$ cat src/rtl/pc_seq_pkg.sv
// rtl/pc_seq_pkg.sv - shared types and constants for the PC sequencer
// Contents:
//   pc_state_t           sequencer FSM state (RUN / STALL / HALT)
//   STACK_DEPTH          return-address stack depth
//   DEFAULT_RESET_VECTOR default PC value loaded on reset
package pc_seq_pkg;

    typedef enum logic [1:0] {
        ST_RUN   = 2'd0,
        ST_STALL = 2'd1,
        ST_HALT  = 2'd2
    } pc_state_t;

    localparam int          STACK_DEPTH          = 4;
    localparam logic [31:0] DEFAULT_RESET_VECTOR = 32'h0000_0000;

endpackage

$ cat src/rtl/pc_ret_stack.sv
// rtl/pc_ret_stack.sv - small LIFO of return addresses for call/ret
// Ports:
//   clk, rst        clock, synchronous active-high reset (empties the stack)
//   push, push_data write push_data on top; ignored when full
//   pop             drop the top entry; ignored when empty
//   top             current top entry (0 when empty)
//   full, empty     occupancy flags
module pc_ret_stack
    import pc_seq_pkg::*;
#(
    parameter int W     = 32,
    parameter int DEPTH = STACK_DEPTH
) (
    input  logic         clk,
    input  logic         rst,
    input  logic         push,
    input  logic         pop,
    input  logic [W-1:0] push_data,
    output logic [W-1:0] top,
    output logic         full,
    output logic         empty
);

    localparam int CW = $clog2(DEPTH + 1);
    localparam int PW = $clog2(DEPTH);

    logic [W-1:0]  mem [DEPTH];
    logic [CW-1:0] count;

    assign full  = (count == CW'(DEPTH));
    assign empty = (count == '0);
    assign top   = empty ? '0 : mem[PW'(count - CW'(1))];

    // Entries are not cleared on reset; count alone defines validity.
    always_ff @(posedge clk) begin
        if (rst) begin
            count <= '0;
        end else if (push && !full) begin
            mem[PW'(count)] <= push_data;
            count           <= count + CW'(1);
        end else if (pop && !empty) begin
            count <= count - CW'(1);
        end
    end

endmodule

$ cat src/rtl/pc_sequencer.sv
// rtl/pc_sequencer.sv - program counter sequencer with fetch handshake, jump, stall and halt
// Optional feature macro: PC_SEQ_CALL_STACK_EN (4-entry return-address stack for call/ret)
// Ports:
//   clk, rst         clock, synchronous active-high reset
//   pc               current fetch address (registered)
//   fetch_req        fetch request to imem, high only in RUN
//   fetch_ack        imem acknowledge; advances pc by one in RUN
//   jump/jump_target redirect request and address
//   stall            hold pc and drop fetch_req
//   halt, resume     stop / restart requests
//   halted           high while in HALT
//   pc_wrap          one-cycle pulse when an increment wraps all-ones to 0
//   call, ret        subroutine call / return
//   stack_err        sticky overflow/underflow/conflict flag (0 without the stack)
module pc_sequencer
    import pc_seq_pkg::*;
#(
    parameter int           N            = 32,
    parameter logic [N-1:0] RESET_VECTOR = N'(DEFAULT_RESET_VECTOR)
) (
    input  logic         clk,
    input  logic         rst,
    output logic [N-1:0] pc,
    output logic         fetch_req,
    input  logic         fetch_ack,
    input  logic         jump,
    input  logic [N-1:0] jump_target,
    input  logic         stall,
    input  logic         halt,
    input  logic         resume,
    output logic         halted,
    output logic         pc_wrap,
    input  logic         call,
    input  logic         ret,
    output logic         stack_err
);

    pc_state_t    state, state_nxt;
    logic [N-1:0] pc_inc;
    logic [N-1:0] pc_nxt;
    logic         inc_sel;
    logic         err_set;
    logic         ret_eff;
    logic         active;
    logic         redir_evt;
    logic         ack_evt;
    logic         stk_push;
    logic         stk_pop;
    logic         stk_full;
    logic         stk_empty;
    logic [N-1:0] stk_top;

    assign pc_inc = pc + N'(1);

`ifdef PC_SEQ_CALL_STACK_EN
    assign ret_eff = ret;

    pc_ret_stack #(
        .W     (N),
        .DEPTH (STACK_DEPTH)
    ) u_stack (
        .clk       (clk),
        .rst       (rst),
        .push      (stk_push),
        .pop       (stk_pop),
        .push_data (pc_inc),
        .top       (stk_top),
        .full      (stk_full),
        .empty     (stk_empty)
    );
`else
    logic unused_ret;
    assign unused_ret = ret;
    assign ret_eff    = 1'b0;
    assign stk_top    = '0;
    assign stk_full   = 1'b0;
    assign stk_empty  = 1'b1;
`endif

    // Event decode: halt > (jump | call | ret) > stall > fetch_ack.
    // Nothing but resume has any effect while halted.
    assign active    = (state != ST_HALT);
    assign redir_evt = active && !halt && (jump || call || ret_eff);
    assign ack_evt   = (state == ST_RUN) && !halt && !redir_evt && !stall && fetch_ack;

    // State register
    always_ff @(posedge clk) begin
        if (rst) begin
            state <= ST_RUN;
        end else begin
            state <= state_nxt;
        end
    end

    // Next-state logic
    always_comb begin
        state_nxt = state;
        case (state)
            ST_RUN, ST_STALL: begin
                if (halt) begin
                    state_nxt = ST_HALT;
                end else if (redir_evt) begin
                    state_nxt = ST_RUN;
                end else if (stall) begin
                    state_nxt = ST_STALL;
                end else begin
                    state_nxt = ST_RUN;
                end
            end
            ST_HALT: begin
                if (resume && !halt) begin
                    state_nxt = ST_RUN;
                end
            end
            default: state_nxt = ST_RUN;
        endcase
    end

    // FSM outputs
    always_comb begin
        fetch_req = (state == ST_RUN);
        halted    = (state == ST_HALT);
    end

    // Next-pc selection and stack control.
    // A call always redirects to jump_target even when the push is dropped;
    // a ret on an empty stack falls through to sequential execution.
    always_comb begin
        pc_nxt   = pc;
        inc_sel  = 1'b0;
        err_set  = 1'b0;
        stk_push = 1'b0;
        stk_pop  = 1'b0;
        if (redir_evt) begin
            if (call) begin
                pc_nxt = jump_target;
`ifdef PC_SEQ_CALL_STACK_EN
                if (stk_full) begin
                    err_set = 1'b1;
                end else begin
                    stk_push = 1'b1;
                end
                if (ret_eff) begin
                    err_set = 1'b1;
                end
`endif
            end else if (ret_eff) begin
                if (stk_empty) begin
                    err_set = 1'b1;
                    pc_nxt  = pc_inc;
                    inc_sel = 1'b1;
                end else begin
                    stk_pop = 1'b1;
                    pc_nxt  = stk_top;
                end
            end else begin
                pc_nxt = jump_target;
            end
        end else if (ack_evt) begin
            pc_nxt  = pc_inc;
            inc_sel = 1'b1;
        end
    end

    // pc_wrap is registered alongside pc so it is high in the same cycle pc reads 0.
    always_ff @(posedge clk) begin
        if (rst) begin
            pc      <= RESET_VECTOR;
            pc_wrap <= 1'b0;
        end else begin
            pc      <= pc_nxt;
            pc_wrap <= inc_sel && (&pc);
        end
    end

`ifdef PC_SEQ_CALL_STACK_EN
    logic err_q;

    always_ff @(posedge clk) begin
        if (rst) begin
            err_q <= 1'b0;
        end else if (err_set) begin
            err_q <= 1'b1;
        end
    end

    assign stack_err = err_q;
`else
    logic unused_stack;
    assign unused_stack = err_set | stk_push | stk_pop | stk_full | stk_empty | (|stk_top);
    assign stack_err    = 1'b0;
`endif

endmodule

$ cat config.mk
export PLATFORM = asap7
export DESIGN_NAME = pc_sequencer
export DESIGN_NICKNAME = d
export VERILOG_FILES = /design/src/rtl/pc_seq_pkg.sv /design/src/rtl/pc_ret_stack.sv /design/src/rtl/pc_sequencer.sv
export SDC_FILE = /design/constraint.sdc
export NUM_CORES = 1
export LEC_CHECK = 0
export BUFFER_PORTS_ARGS = -buffer_cell BUFx2_ASAP7_75t_R
export CAP_MARGIN = 20
export CORE_MARGIN = 1.2
export CORE_UTILIZATION = 48
export CORNER = BC
export DETAILED_ROUTE_END_ITERATION = 16
export GPL_ROUTABILITY_DRIVEN = 0
export GPL_TIMING_DRIVEN = 0
export PLACE_DENSITY = 0.78
export SLEW_MARGIN = 15
export SYNTH_ARGS = -nofsm -noshare
export SYNTH_HDL_FRONTEND = slang
export SYNTH_SLANG_ARGS = --single-unit
$ cat constraint.sdc
# times in ps, capacitances in fF
create_clock -name clk -period 230 [get_ports clk]
set_clock_uncertainty 10 [all_clocks]
set_input_delay 46 -clock clk [delete_from_list [all_inputs] [get_ports clk]]
set_output_delay 46 -clock clk [all_outputs]
set_load 2 [all_outputs]
==> run_results.csv, run 1 <==
group,metric,value,unit
sta,finalMaxSlewViolations,0,
power_and_ir_drop,worst_voltage_drop_across_the_vdd_grid,0.00310,V
cts,h_tree_lvl_count,2,
yosys,ys_async_sr_fraction,0,%
floorplan,die_w,10.8,µm
yosys,post_synth_instance_area,33.9,µm²
final_layout,diode_insertion_count_for_antenna_repair,0,
yosys,synth-seq-cells,35,
yosys,synth_nets,338,
critical_path,data_required_time_of_the_critical_path,252,ps
floorplan,initial_core_util,50.3,%
yosys,yosysUniqueCellTypes,27,
floorplan,floorplan.die.height,10.8,µm
sta,holdWs,9.87,ps
global_routing,globalRouteTotalUtil,9.47,%
final_layout,area_delta_synth_final,25.0,%
sta,worst_slew_pin_slew,53.2,ps
placement,dp_cells,431,
critical_path,timing.setup.critical_path_class,"flip-flop to flip-flop",
final_layout,multiInputGateArea,20.4,µm²
detailed_routing,routed_wire_length_per_instance,2.02,µm
power_and_ir_drop,leak,26.9,nW
floorplan,ports,77,
detailed_routing,detail_route.wirelength.m2,321,µm
sta,timing.fmax,4450,MHz
detailed_routing,m3WireLength,405,µm
yosys,synth_top_area_cells,"DFFHQNx1 (30%), OR3x1 (7.0%), OR4x1 (6.6%)",
placement,postPlaceCellArea,41.1,µm²
floorplan,placement_rows,30,
cts,clock-sinks,35,
placement,dp_worst_setup_slack,-9.54,ps
global_routing,grt_first_pass_wirelength,1410,µm
cts,clkLatencyLatePin,39,ps
critical_path,start_kind,"flip-flop",
detailed_routing,length_of_the_first_detailed_routing_pass_in_iterations,3,
final_layout,regArea,10.2,µm²
final_layout,finalCoreUtilization,62.9,%
sta,layout_worst_path_cycle_share,97.7,%
cts,cts.root.buffer_cell,"BUFx2",
final_layout,drive_above_1_share,41.7,%
min_path,worst_hold_path_type,"input port to flip-flop",
cts,cts_tree,"built",
final_layout,final_area,42.4,µm²
placement,dpl.hpwl,690,µm
detailed_routing,route.vias.total,3177,
detailed_routing,drt_first_iter_violations,88,
critical_path,endpoint_arrival_time_on_the_critical_path,246,ps
cts,clock_transition_at_the_register_clock_pins_on_the_worst_setup_and_hold_paths_after_cts,25,ps
yosys,synthesis.yosys.warnings,1,
power_and_ir_drop,power.density,12900,nW/µm²
sta,finalCriticalPeriod,225,ps
global_routing,globalRouteOverflowTotal,0,
detailed_routing,antenna_left,0,
sta,max-slew-margin-rel,83.4,%
global_routing,grt_start_max_net_pins,11,
yosys,proportion_of_synthesized_chip_area_in_sequential_cells,30.1,%
sta,finalSetupViolations,0,
detailed_routing,wl_m4,124,µm
yosys,post_synth_inst_count,297,
global_routing,grt_pass1_vias,3084,
floorplan,core,67.4,µm²
status,status,"finished, final reports clean",
detailed_routing,drcViolationCount,0,
critical_path,timing.critical_path.to_type,"flip-flop",
detailed_routing,wirelength,899,µm
power_and_ir_drop,post-layout-total-power,0.546,mW
yosys,yosys_most_used_dff,"DFFHQNx1",
cts,clock_tree.buffer_depth,2,
sta,grt_setup_unrepaired,"false",
final_layout,fillerInstances,394,
yosys,synth.largest_area_cell,"DFFHQNx1",
cts,cts.hold.buffers_added,0,
floorplan,die_area,117,µm²
final_layout,fin_nets,426,
run,maximum_capacitance_violations,0,
detailed_routing,top_layer,"M5",
cts,cts_buffers,5,
yosys,synth_area_per_cell,0.114,µm²
yosys,area_share_of_the_leading_cell_type_in_the_synthesized_netlist,30.1,%
final_layout,finished_layout_cells,446,
placement,placement.io_buffers,74,
critical_path,cp_max_fo,10,
detailed_routing,vias_per_cell,7.12,
sta,final_count_of_hold_timing_violations,0,
sta,fin_setup_tns,0,ps
sta,final.setup.worst_slack,5.33,ps
==> synth_stat cells, types with 8 or more instances <==
| cell | n |
|---|---|
| AND3x1 | 16 |
| AO22x1 | 11 |
| OR5x1 | 9 |
| OAI21x1 | 9 |
| INVx1 | 45 |
| OR4x1 | 22 |
| OR3x1 | 27 |
| NAND2x1 | 9 |
| NOR2x1 | 14 |
| DFFHQNx1 | 35 |
| AO32x1 | 12 |
| OA21x2 | 8 |
| OR2x2 | 15 |
| BUFx2 | 16 |
| AND2x2 | 13 |
| OA211x2 | 8 |
==> final timing paths <==
check	start	endpoint	slack (ps)	cells past startpoint
worst min register to register	pc[31]$_SDFFE_PP0P_	pc_wrap$_SDFF_PP0_	43	2
worst max register to register	pc[9]$_SDFFE_PP0P_	pc[30]$_SDFFE_PP0P_	5	7
worst min-delay path	jump_target[15]	pc[15]$_SDFFE_PP0P_	10	2
worst max-delay path	pc[9]$_SDFFE_PP0P_	pc[30]$_SDFFE_PP0P_	5	7
==> layer usage <==
layer	global-route usage, %	up-vias
M3	18.5	230
M1	-	1245
M5	3.12	0
M6	0	0
M7	0	-
M4	3.37	48
M2	21.0	1654
==> sequential cells by signal (all words and copies together), names as in the netlist <==
name and count:
state 2, pc 32, pc_wrap 1
==> worst max-delay path: stages (launching register included) <==
cell	delay (ps)
DFFHQNx1	37
BUFx2	22
OR4x1	30
OR5x1	35
BUFx6f	17
OR5x1	34
NAND2x1	9
AO32x1	18
==> logic make-up after synthesis <==
family | count (synthesis) | share of synthesized area [%]
buffers and inverters | 62 | 9.68
flip-flops | 35 | 30.1
AND/OR/NAND/NOR | 136 | 37.5
other | 1 | 0.129
AO/OA/AOI/OAI | 56 | 19.2
XOR/XNOR | 7 | 3.35
==> placed cells by master (no fill, tap or decap), drive strengths merged, types with 10 or more instances in the layout <==
cell	netlist	routed
DFFHQN	35	35
OR4	22	22
OR5	10	10
INV	45	45
AO22	11	11
OR3	27	27
AND2	13	13
OR2	15	15
BUF	17	106
NOR2	14	14
AND3	16	16
AO32	12	12
==> power breakdown <==
part	leakage, nW	internal (mW)	switching [mW]
Sequential	5.78	0.249	0.0211
Clock	0.435	0.0557	0.0817
Combinational	20.7	0.0726	0.0661
==> area by class of cell <==
cell class	count	share of cell area, %
clock buffers	8	1.58
inverters	45	4.64
tie cells	1	0.103
repair buffers	81	14.2
plain buffers	17	3.13
multi-input cells	199	48.1
flip-flops and latches	35	24.1
well taps	60	4.13
==> repair_timing <==
| action | CTS | global route |
|---|---|---|
| setup buffers | 4 | 3 |
| endpoints found under the setup margin | 6 | 9 |
| resized for setup | 0 | 3 |
| pin swaps | 0 | 1 |
No activity file was read; power rests on OpenSTA's default activity.
==> inputs of run 2 (changes only) <==
--- a/config.mk
+++ b/config.mk
@@ -8,12 +8,13 @@
 export BUFFER_PORTS_ARGS = -buffer_cell BUFx2_ASAP7_75t_R
 export CAP_MARGIN = 20
 export CORE_MARGIN = 1.2
-export CORE_UTILIZATION = 48
+export CORE_UTILIZATION = 49
 export CORNER = BC
+export CTS_BUF_LIST = BUFx4_ASAP7_75t_R
 export DETAILED_ROUTE_END_ITERATION = 16
 export GPL_ROUTABILITY_DRIVEN = 0
 export GPL_TIMING_DRIVEN = 0
-export PLACE_DENSITY = 0.78
+export PLACE_DENSITY = 0.79
 export SLEW_MARGIN = 15
 export SYNTH_ARGS = -nofsm -noshare
 export SYNTH_HDL_FRONTEND = slang
==> run 2 against run 1 <==
Clock power is 7% higher. Fmax is 0.19% lower. Worst hold slack worse by 0.54 ps. Critical path depth is 1 lower. Flip-flop and latch count stayed put. Cell area is 0.45% higher. Die area is 1.6% lower. Combinational power hardly changed. Highest routed layer unchanged. Sequential power hardly changed. Clock-buffer cell count is 2 lower.
==> run_results.csv, run 2 (same netlist as run 1, synthesis figures left out) <==
group,metric,value,unit
sta,final.setup.worst_slack,4.89,ps
sta,grt_setup_unrepaired,"false",
global_routing,grt_pass1_vias,3042,
power_and_ir_drop,leak,27.2,nW
floorplan,core,66.9,µm²
detailed_routing,routed_wire_length_per_instance,2.00,µm
detailed_routing,drcViolationCount,0,
global_routing,grt_first_pass_wirelength,1390,µm
floorplan,die_w,10.7,µm
detailed_routing,wirelength,893,µm
sta,final_count_of_hold_timing_violations,0,
final_layout,area_delta_synth_final,25.6,%
final_layout,diode_insertion_count_for_antenna_repair,0,
global_routing,grt_start_max_net_pins,11,
sta,worst_slew_pin_slew,51.5,ps
final_layout,drive_above_1_share,41.9,%
cts,clkLatencyLatePin,42,ps
detailed_routing,vias_per_cell,7.15,
final_layout,fin_nets,427,
final_layout,largest-register,"pc",
sta,finalSetupViolations,0,
cts,clock_tree.buffer_depth,2,
power_and_ir_drop,worst_voltage_drop_across_the_vdd_grid,0.00325,V
critical_path,timing.setup.critical_path_class,"flip-flop to flip-flop",
status,status,"finished, final reports clean",
global_routing,globalRouteOverflowTotal,0,
power_and_ir_drop,power.density,13100,nW/µm²
cts,clock_transition_at_the_register_clock_pins_on_the_worst_setup_and_hold_paths_after_cts,17,ps
critical_path,regToRegSetupSlack,5,ps
final_layout,mostFrequentLayoutCell,"BUFx2",
sta,finalMaxSlewViolations,0,
floorplan,ports,77,
cts,clock-sinks,35,
min_path,worst_hold_path_type,"input port to flip-flop",
final_layout,finalCoreUtilization,63.6,%
placement,dp_worst_setup_slack,-10.6,ps
cts,cts.root.buffer_cell,"BUFx4",
critical_path,start_kind,"flip-flop",
floorplan,floorplan.die.height,10.7,µm
final_layout,largest_registers,"pc (32), state (2), pc_wrap (1)",
critical_path,endpoint_arrival_time_on_the_critical_path,255,ps
cts,h_tree_lvl_count,2,
detailed_routing,route.vias.total,3196,
floorplan,initial_core_util,50.7,%
detailed_routing,drt_first_iter_violations,83,
cts,cts_buffers,5,
sta,finalCriticalPeriod,225,ps
sta,timing.fmax,4440,MHz
final_layout,most-common-layout-cells,"BUFx2 (90), INVx1 (45), DFFHQNx1 (33), OR3x1 (27), OR4x1 (22)",
final_layout,max_ffs_per_register,32,
sta,max-slew-margin-rel,83.9,%
critical_path,timing.critical_path.to_type,"flip-flop",
cts,cts_tree,"built",
final_layout,fillerInstances,423,
detailed_routing,antenna_left,0,
placement,placement.io_buffers,74,
floorplan,die_area,115,µm²
sta,layout_worst_path_cycle_share,97.9,%
detailed_routing,length_of_the_first_detailed_routing_pass_in_iterations,3,
critical_path,cp_max_fo,10,
floorplan,placement_rows,30,
global_routing,globalRouteTotalUtil,9.48,%
critical_path,data_required_time_of_the_critical_path,260,ps
run,maximum_capacitance_violations,0,
placement,dpl.hpwl,680,µm
run 2: changes by cell type in the layout (fill, tap and decap cells not counted), sizes merged:
cell,before,now
BUF,106,105
INV,45,47
run 2: timing repair:
action	CTS	global route
setup buffers	5	3
hold buffers	0	0
pin swaps	0	2
gates cloned	0	0
endpoints found under the setup margin	6	8
gates resized for setup	0	2
endpoints found under the hold margin	0	0
run 2: critical path, stage by stage, from the launching register on:
cell	delay [ps]
DFFHQNx2	45
OR5x2	46
OR5x1	34
BUFx6f	17
OR4x1	31
AND2x2	17
AO32x1	21
run 2: final timing paths:
kind                            start             endpoint  cells past startpoint
setup / recovery   pc[0]$_SDFFE_PP0P_  pc[15]$_SDFFE_PP0P_                      6
hold / removal        jump_target[15]  pc[15]$_SDFFE_PP0P_                      2
hold reg to reg   pc[30]$_SDFFE_PP0P_  pc[30]$_SDFFE_PP0P_                      2
setup reg to reg   pc[0]$_SDFFE_PP0P_  pc[15]$_SDFFE_PP0P_                      6
run 2: final cells by class:
class / count / area (µm²) / share of cell area (%)
Multi-Input combinational cell: 199 / 20.4 / 47.9
Sequential cell: 35 / 10.2 / 24.0
Timing Repair Buffer: 82 / 6.15 / 14.5
Inverter: 45 / 1.97 / 4.62
Tap cell: 60 / 1.75 / 4.11
Buffer: 17 / 1.31 / 3.08
Clock buffer: 6 / 0.612 / 1.44
Clock inverter: 2 / 0.117 / 0.274
Tie cell: 1 / 0.0437 / 0.103
run 2: per-stage QoR:
stage	area, µm²	setup TNS (ps)	instances	power [mW]	hold WS (ps)
finish	42.6	0	447	0.557	9.33
global route	42.6	0	447	0.570	8.37
CTS	42.2	0	444	0.555	9.14
detailed placement	41.1	-43.6	431	0.413	43.7
global placement	41.1	-40.8	431	0.412	43.7
floorplan	33.9	-0.162	297	0.368	41.2
run 2: report_power, final:
group,switching [mW],leakage (nW),internal [mW]
clock network,0.0811,0.522,0.0651
logic,0.0662,20.9,0.0732
registers,0.0212,5.78,0.250
run 2: layer usage:
layer | wire [µm] | vias to the layer above | GRT usage [%] | part of all wire [%]
M7 | 0 | - | 0 | 0
M6 | 0 | 0 | 0 | 0
M5 | 42 | 0 | 3.39 | 4.7
M4 | 102 | 48 | 2.91 | 11
M3 | 412 | 235 | 18.7 | 46
M2 | 335 | 1666 | 21.0 | 38
M1 | - | 1247 | - | -
==> inputs of run 3 (changes only) <==
--- a/config.mk
+++ b/config.mk
@@ -15,6 +15,8 @@
 export GPL_ROUTABILITY_DRIVEN = 0
 export GPL_TIMING_DRIVEN = 0
 export PLACE_DENSITY = 0.79
+export RECOVER_POWER = 100
+export REMOVE_ABC_BUFFERS = 1
 export SLEW_MARGIN = 15
 export SYNTH_ARGS = -nofsm -noshare
 export SYNTH_HDL_FRONTEND = slang
==> run 3 against run 2 <==
Core utilization shrank 1.2 points. Cell area shrank 1.8%. Clock-buffer cell count is the same. Wire length grew 3.2%. Sequential share of layout area grew 0.41 points. Clock power is essentially flat. Global-route usage grew 0.12 points. Non-clock buffer count shrank 15. Critical path type unchanged. Critical endpoint unchanged.
==> run_results.csv, run 3 (same netlist as run 1, synthesis figures left out) <==
group,metric,value,unit
cts,cts_tree,"built",
critical_path,timing.setup.critical_path_class,"flip-flop to flip-flop",
critical_path,crit_end,"pc[15]$_SDFFE_PP0P_",
floorplan,placement_rows,30,
final_layout,largest_registers,"pc (32), state (2), pc_wrap (1)",
sta,layout_worst_path_cycle_share,98.8,%
detailed_routing,antenna_left,0,
detailed_routing,routed_wire_length_per_instance,2.11,µm
critical_path,cp-startpoint,"pc[9]$_SDFFE_PP0P_",
sta,max-slew-margin-rel,67.9,%
sta,timing.fmax,4400,MHz
power_and_ir_drop,power.density,13200,nW/µm²
sta,final.setup.worst_slack,2.75,ps
placement,dp_cells,414,
detailed_routing,m3WireLength,417,µm
sta,finalCriticalPeriod,227,ps
detailed_routing,wl_m4,136,µm
detailed_routing,drt_first_iter_violations,127,
critical_path,regToRegSetupSlack,3,ps
floorplan,floorplan.die.height,10.7,µm
power_and_ir_drop,pwr-share-clk,26.7,%
final_layout,area_delta_synth_final,23.3,%
sta,grt_setup_unrepaired,"false",
global_routing,grt_start_max_net_pins,41,
cts,cts.root.buffer_cell,"BUFx4",
power_and_ir_drop,netSwitchingFraction,30.7,%
final_layout,diode_insertion_count_for_antenna_repair,0,
status,status,"finished, final reports clean",
placement,placement.io_buffers,74,
sta,holdWs,7.69,ps
detailed_routing,vias_per_cell,7.56,
power_and_ir_drop,combinational_group_share_of_total_power,24.2,%
final_layout,finished_layout_cells,436,
floorplan,ports,77,
placement,dp_worst_setup_slack,-42.3,ps
power_and_ir_drop,worst_voltage_drop_across_the_vdd_grid,0.00328,V
critical_path,worst_path_largest_cell_delay,56,ps
floorplan,die_w,10.7,µm
min_path,worst_hold_path_type,"input port to flip-flop",
critical_path,worst-r2r-cell-count,5,
power_and_ir_drop,leak,26.2,nW
sta,finalSetupViolations,0,
final_layout,regArea,10.2,µm²
critical_path,start_kind,"flip-flop",
global_routing,globalRouteTotalUtil,9.60,%
final_layout,most-common-layout-cells,"BUFx2 (82), INVx1 (44), DFFHQNx1 (34), OR3x1 (27), OR4x1 (21)",
global_routing,globalRouteOverflowTotal,0,
run,maximum_capacitance_violations,0,
sta,finalMaxSlewViolations,0,
sta,final_count_of_hold_timing_violations,0,
cts,cts.hold.buffers_added,0,
cts,clock-sinks,35,
critical_path,crit-reg2reg-capture,"pc[15]$_SDFFE_PP0P_",
power_and_ir_drop,net-switching-power,0.170,mW
floorplan,initial_core_util,50.7,%
final_layout,mostFrequentLayoutCell,"BUFx2",
critical_path,crit_path_frequent_cell,"OR4x1",
final_layout,max_ffs_per_register,32,
critical_path,data_required_time_of_the_critical_path,261,ps
placement,dpl.hpwl,602,µm
cts,clkLatencyLatePin,42,ps
detailed_routing,detail_route.wirelength.m2,329,µm
final_layout,final_area,41.8,µm²
final_layout,fin_nets,416,
sta,fin_setup_tns,0,ps
final_layout,multiInputGateArea,20.9,µm²
critical_path,timing.critical_path.slowest_stage_cell,"DFFHQNx1",
floorplan,core,66.9,µm²
cts,clock_tree.buffer_depth,2,
detailed_routing,drcViolationCount,0,
power_and_ir_drop,sequentialPowerShare,49.1,%
cts,h_tree_lvl_count,2,
global_routing,grt_pass1_vias,3002,
critical_path,cp_max_fo,8,
critical_path,timing.rr.start,"pc[9]$_SDFFE_PP0P_",
global_routing,grt_first_pass_wirelength,1390,µm
floorplan,die_area,115,µm²
critical_path,timing.critical_path.to_type,"flip-flop",
final_layout,largest-register,"pc",
critical_path,crit_path_cell_trace,"OR4x1 > OR5x2 > OR4x1 > AND2x2 > AO32x1",
critical_path,endpoint_arrival_time_on_the_critical_path,258,ps
detailed_routing,route.vias.total,3296,
placement,postPlaceCellArea,39.7,µm²
cts,cts_buffers,5,
detailed_routing,wirelength,922,µm
final_layout,drive_above_1_share,39.9,%
detailed_routing,length_of_the_first_detailed_routing_pass_in_iterations,4,
sta,worst_slew_pin_slew,103,ps
power_and_ir_drop,int_pwr,0.383,mW
cts,clock_transition_at_the_register_clock_pins_on_the_worst_setup_and_hold_paths_after_cts,16,ps
final_layout,fillerInstances,408,
-- run 3: cell type report --
class	instances	share of cell area [%]
clock buffer	6	1.46
clock inverter	2	0.279
inverter	45	4.74
multi-input combinational	203	50.1
sequential	35	24.5
tap	60	4.19
tie	1	0.105
timing repair buffer	84	14.7
-- run 3: routing by layer --
layer / share of wire, % / global-route usage, %
M6: 0 / 0
M7: 0 / 0
M3: 45 / 18.5
M4: 15 / 4.38
M5: 4.1 / 3.54
M2: 36 / 20.5
-- run 3: stage by stage --
stage / total power [mW] / util [%]
4_1_cts: 0.549 / 61.8
3_5_place_dp: 0.406 / 59.4
6_report: 0.553 / 62.5
3_3_place_gp: 0.405 / 59.4
2_1_floorplan: 0.360 / -
5_1_grt: 0.566 / 62.5
-- run 3: worst min path at each step --
stage | from | to | slack [ps] | cells after the start
finish | jump_target[15] | pc[15]$_SDFFE_PP0P_ | 8 | 2
global route | jump_target[15] | pc[15]$_SDFFE_PP0P_ | 7 | 2
CTS | jump_target[15] | pc[15]$_SDFFE_PP0P_ | 8 | 2
detailed placement | pc[31]$_SDFFE_PP0P_ | pc_wrap$_SDFF_PP0_ | 44 | 2
global placement | pc[31]$_SDFFE_PP0P_ | pc_wrap$_SDFF_PP0_ | 44 | 2
floorplan | rst | pc[1]$_SDFFE_PP0P_ | 31 | 1
-- run 3: worst max-delay path: cells and delay by family, from the launching register on --
kind            cells  cell delay, ps
flops               1              56
simple gates        4             138
compound gates      1              21
-- run 3: power by group through the flow --
stage	clock [mW]	combinational, mW	sequential, mW
2_1_floorplan	0	0.0831	0.277
3_3_place_gp	0	0.124	0.281
3_5_place_dp	0	0.126	0.281
4_1_cts	0.146	0.131	0.272
5_1_grt	0.154	0.140	0.273
6_report	0.148	0.134	0.272
-- run 3: timing repair --
item	in CTS	in global routing
setup buffers	7	3
endpoints found under the setup margin	26	12
gates resized for setup	4	2
pin swaps	3	1
endpoints found under the hold margin	0	0
cloned	2	2
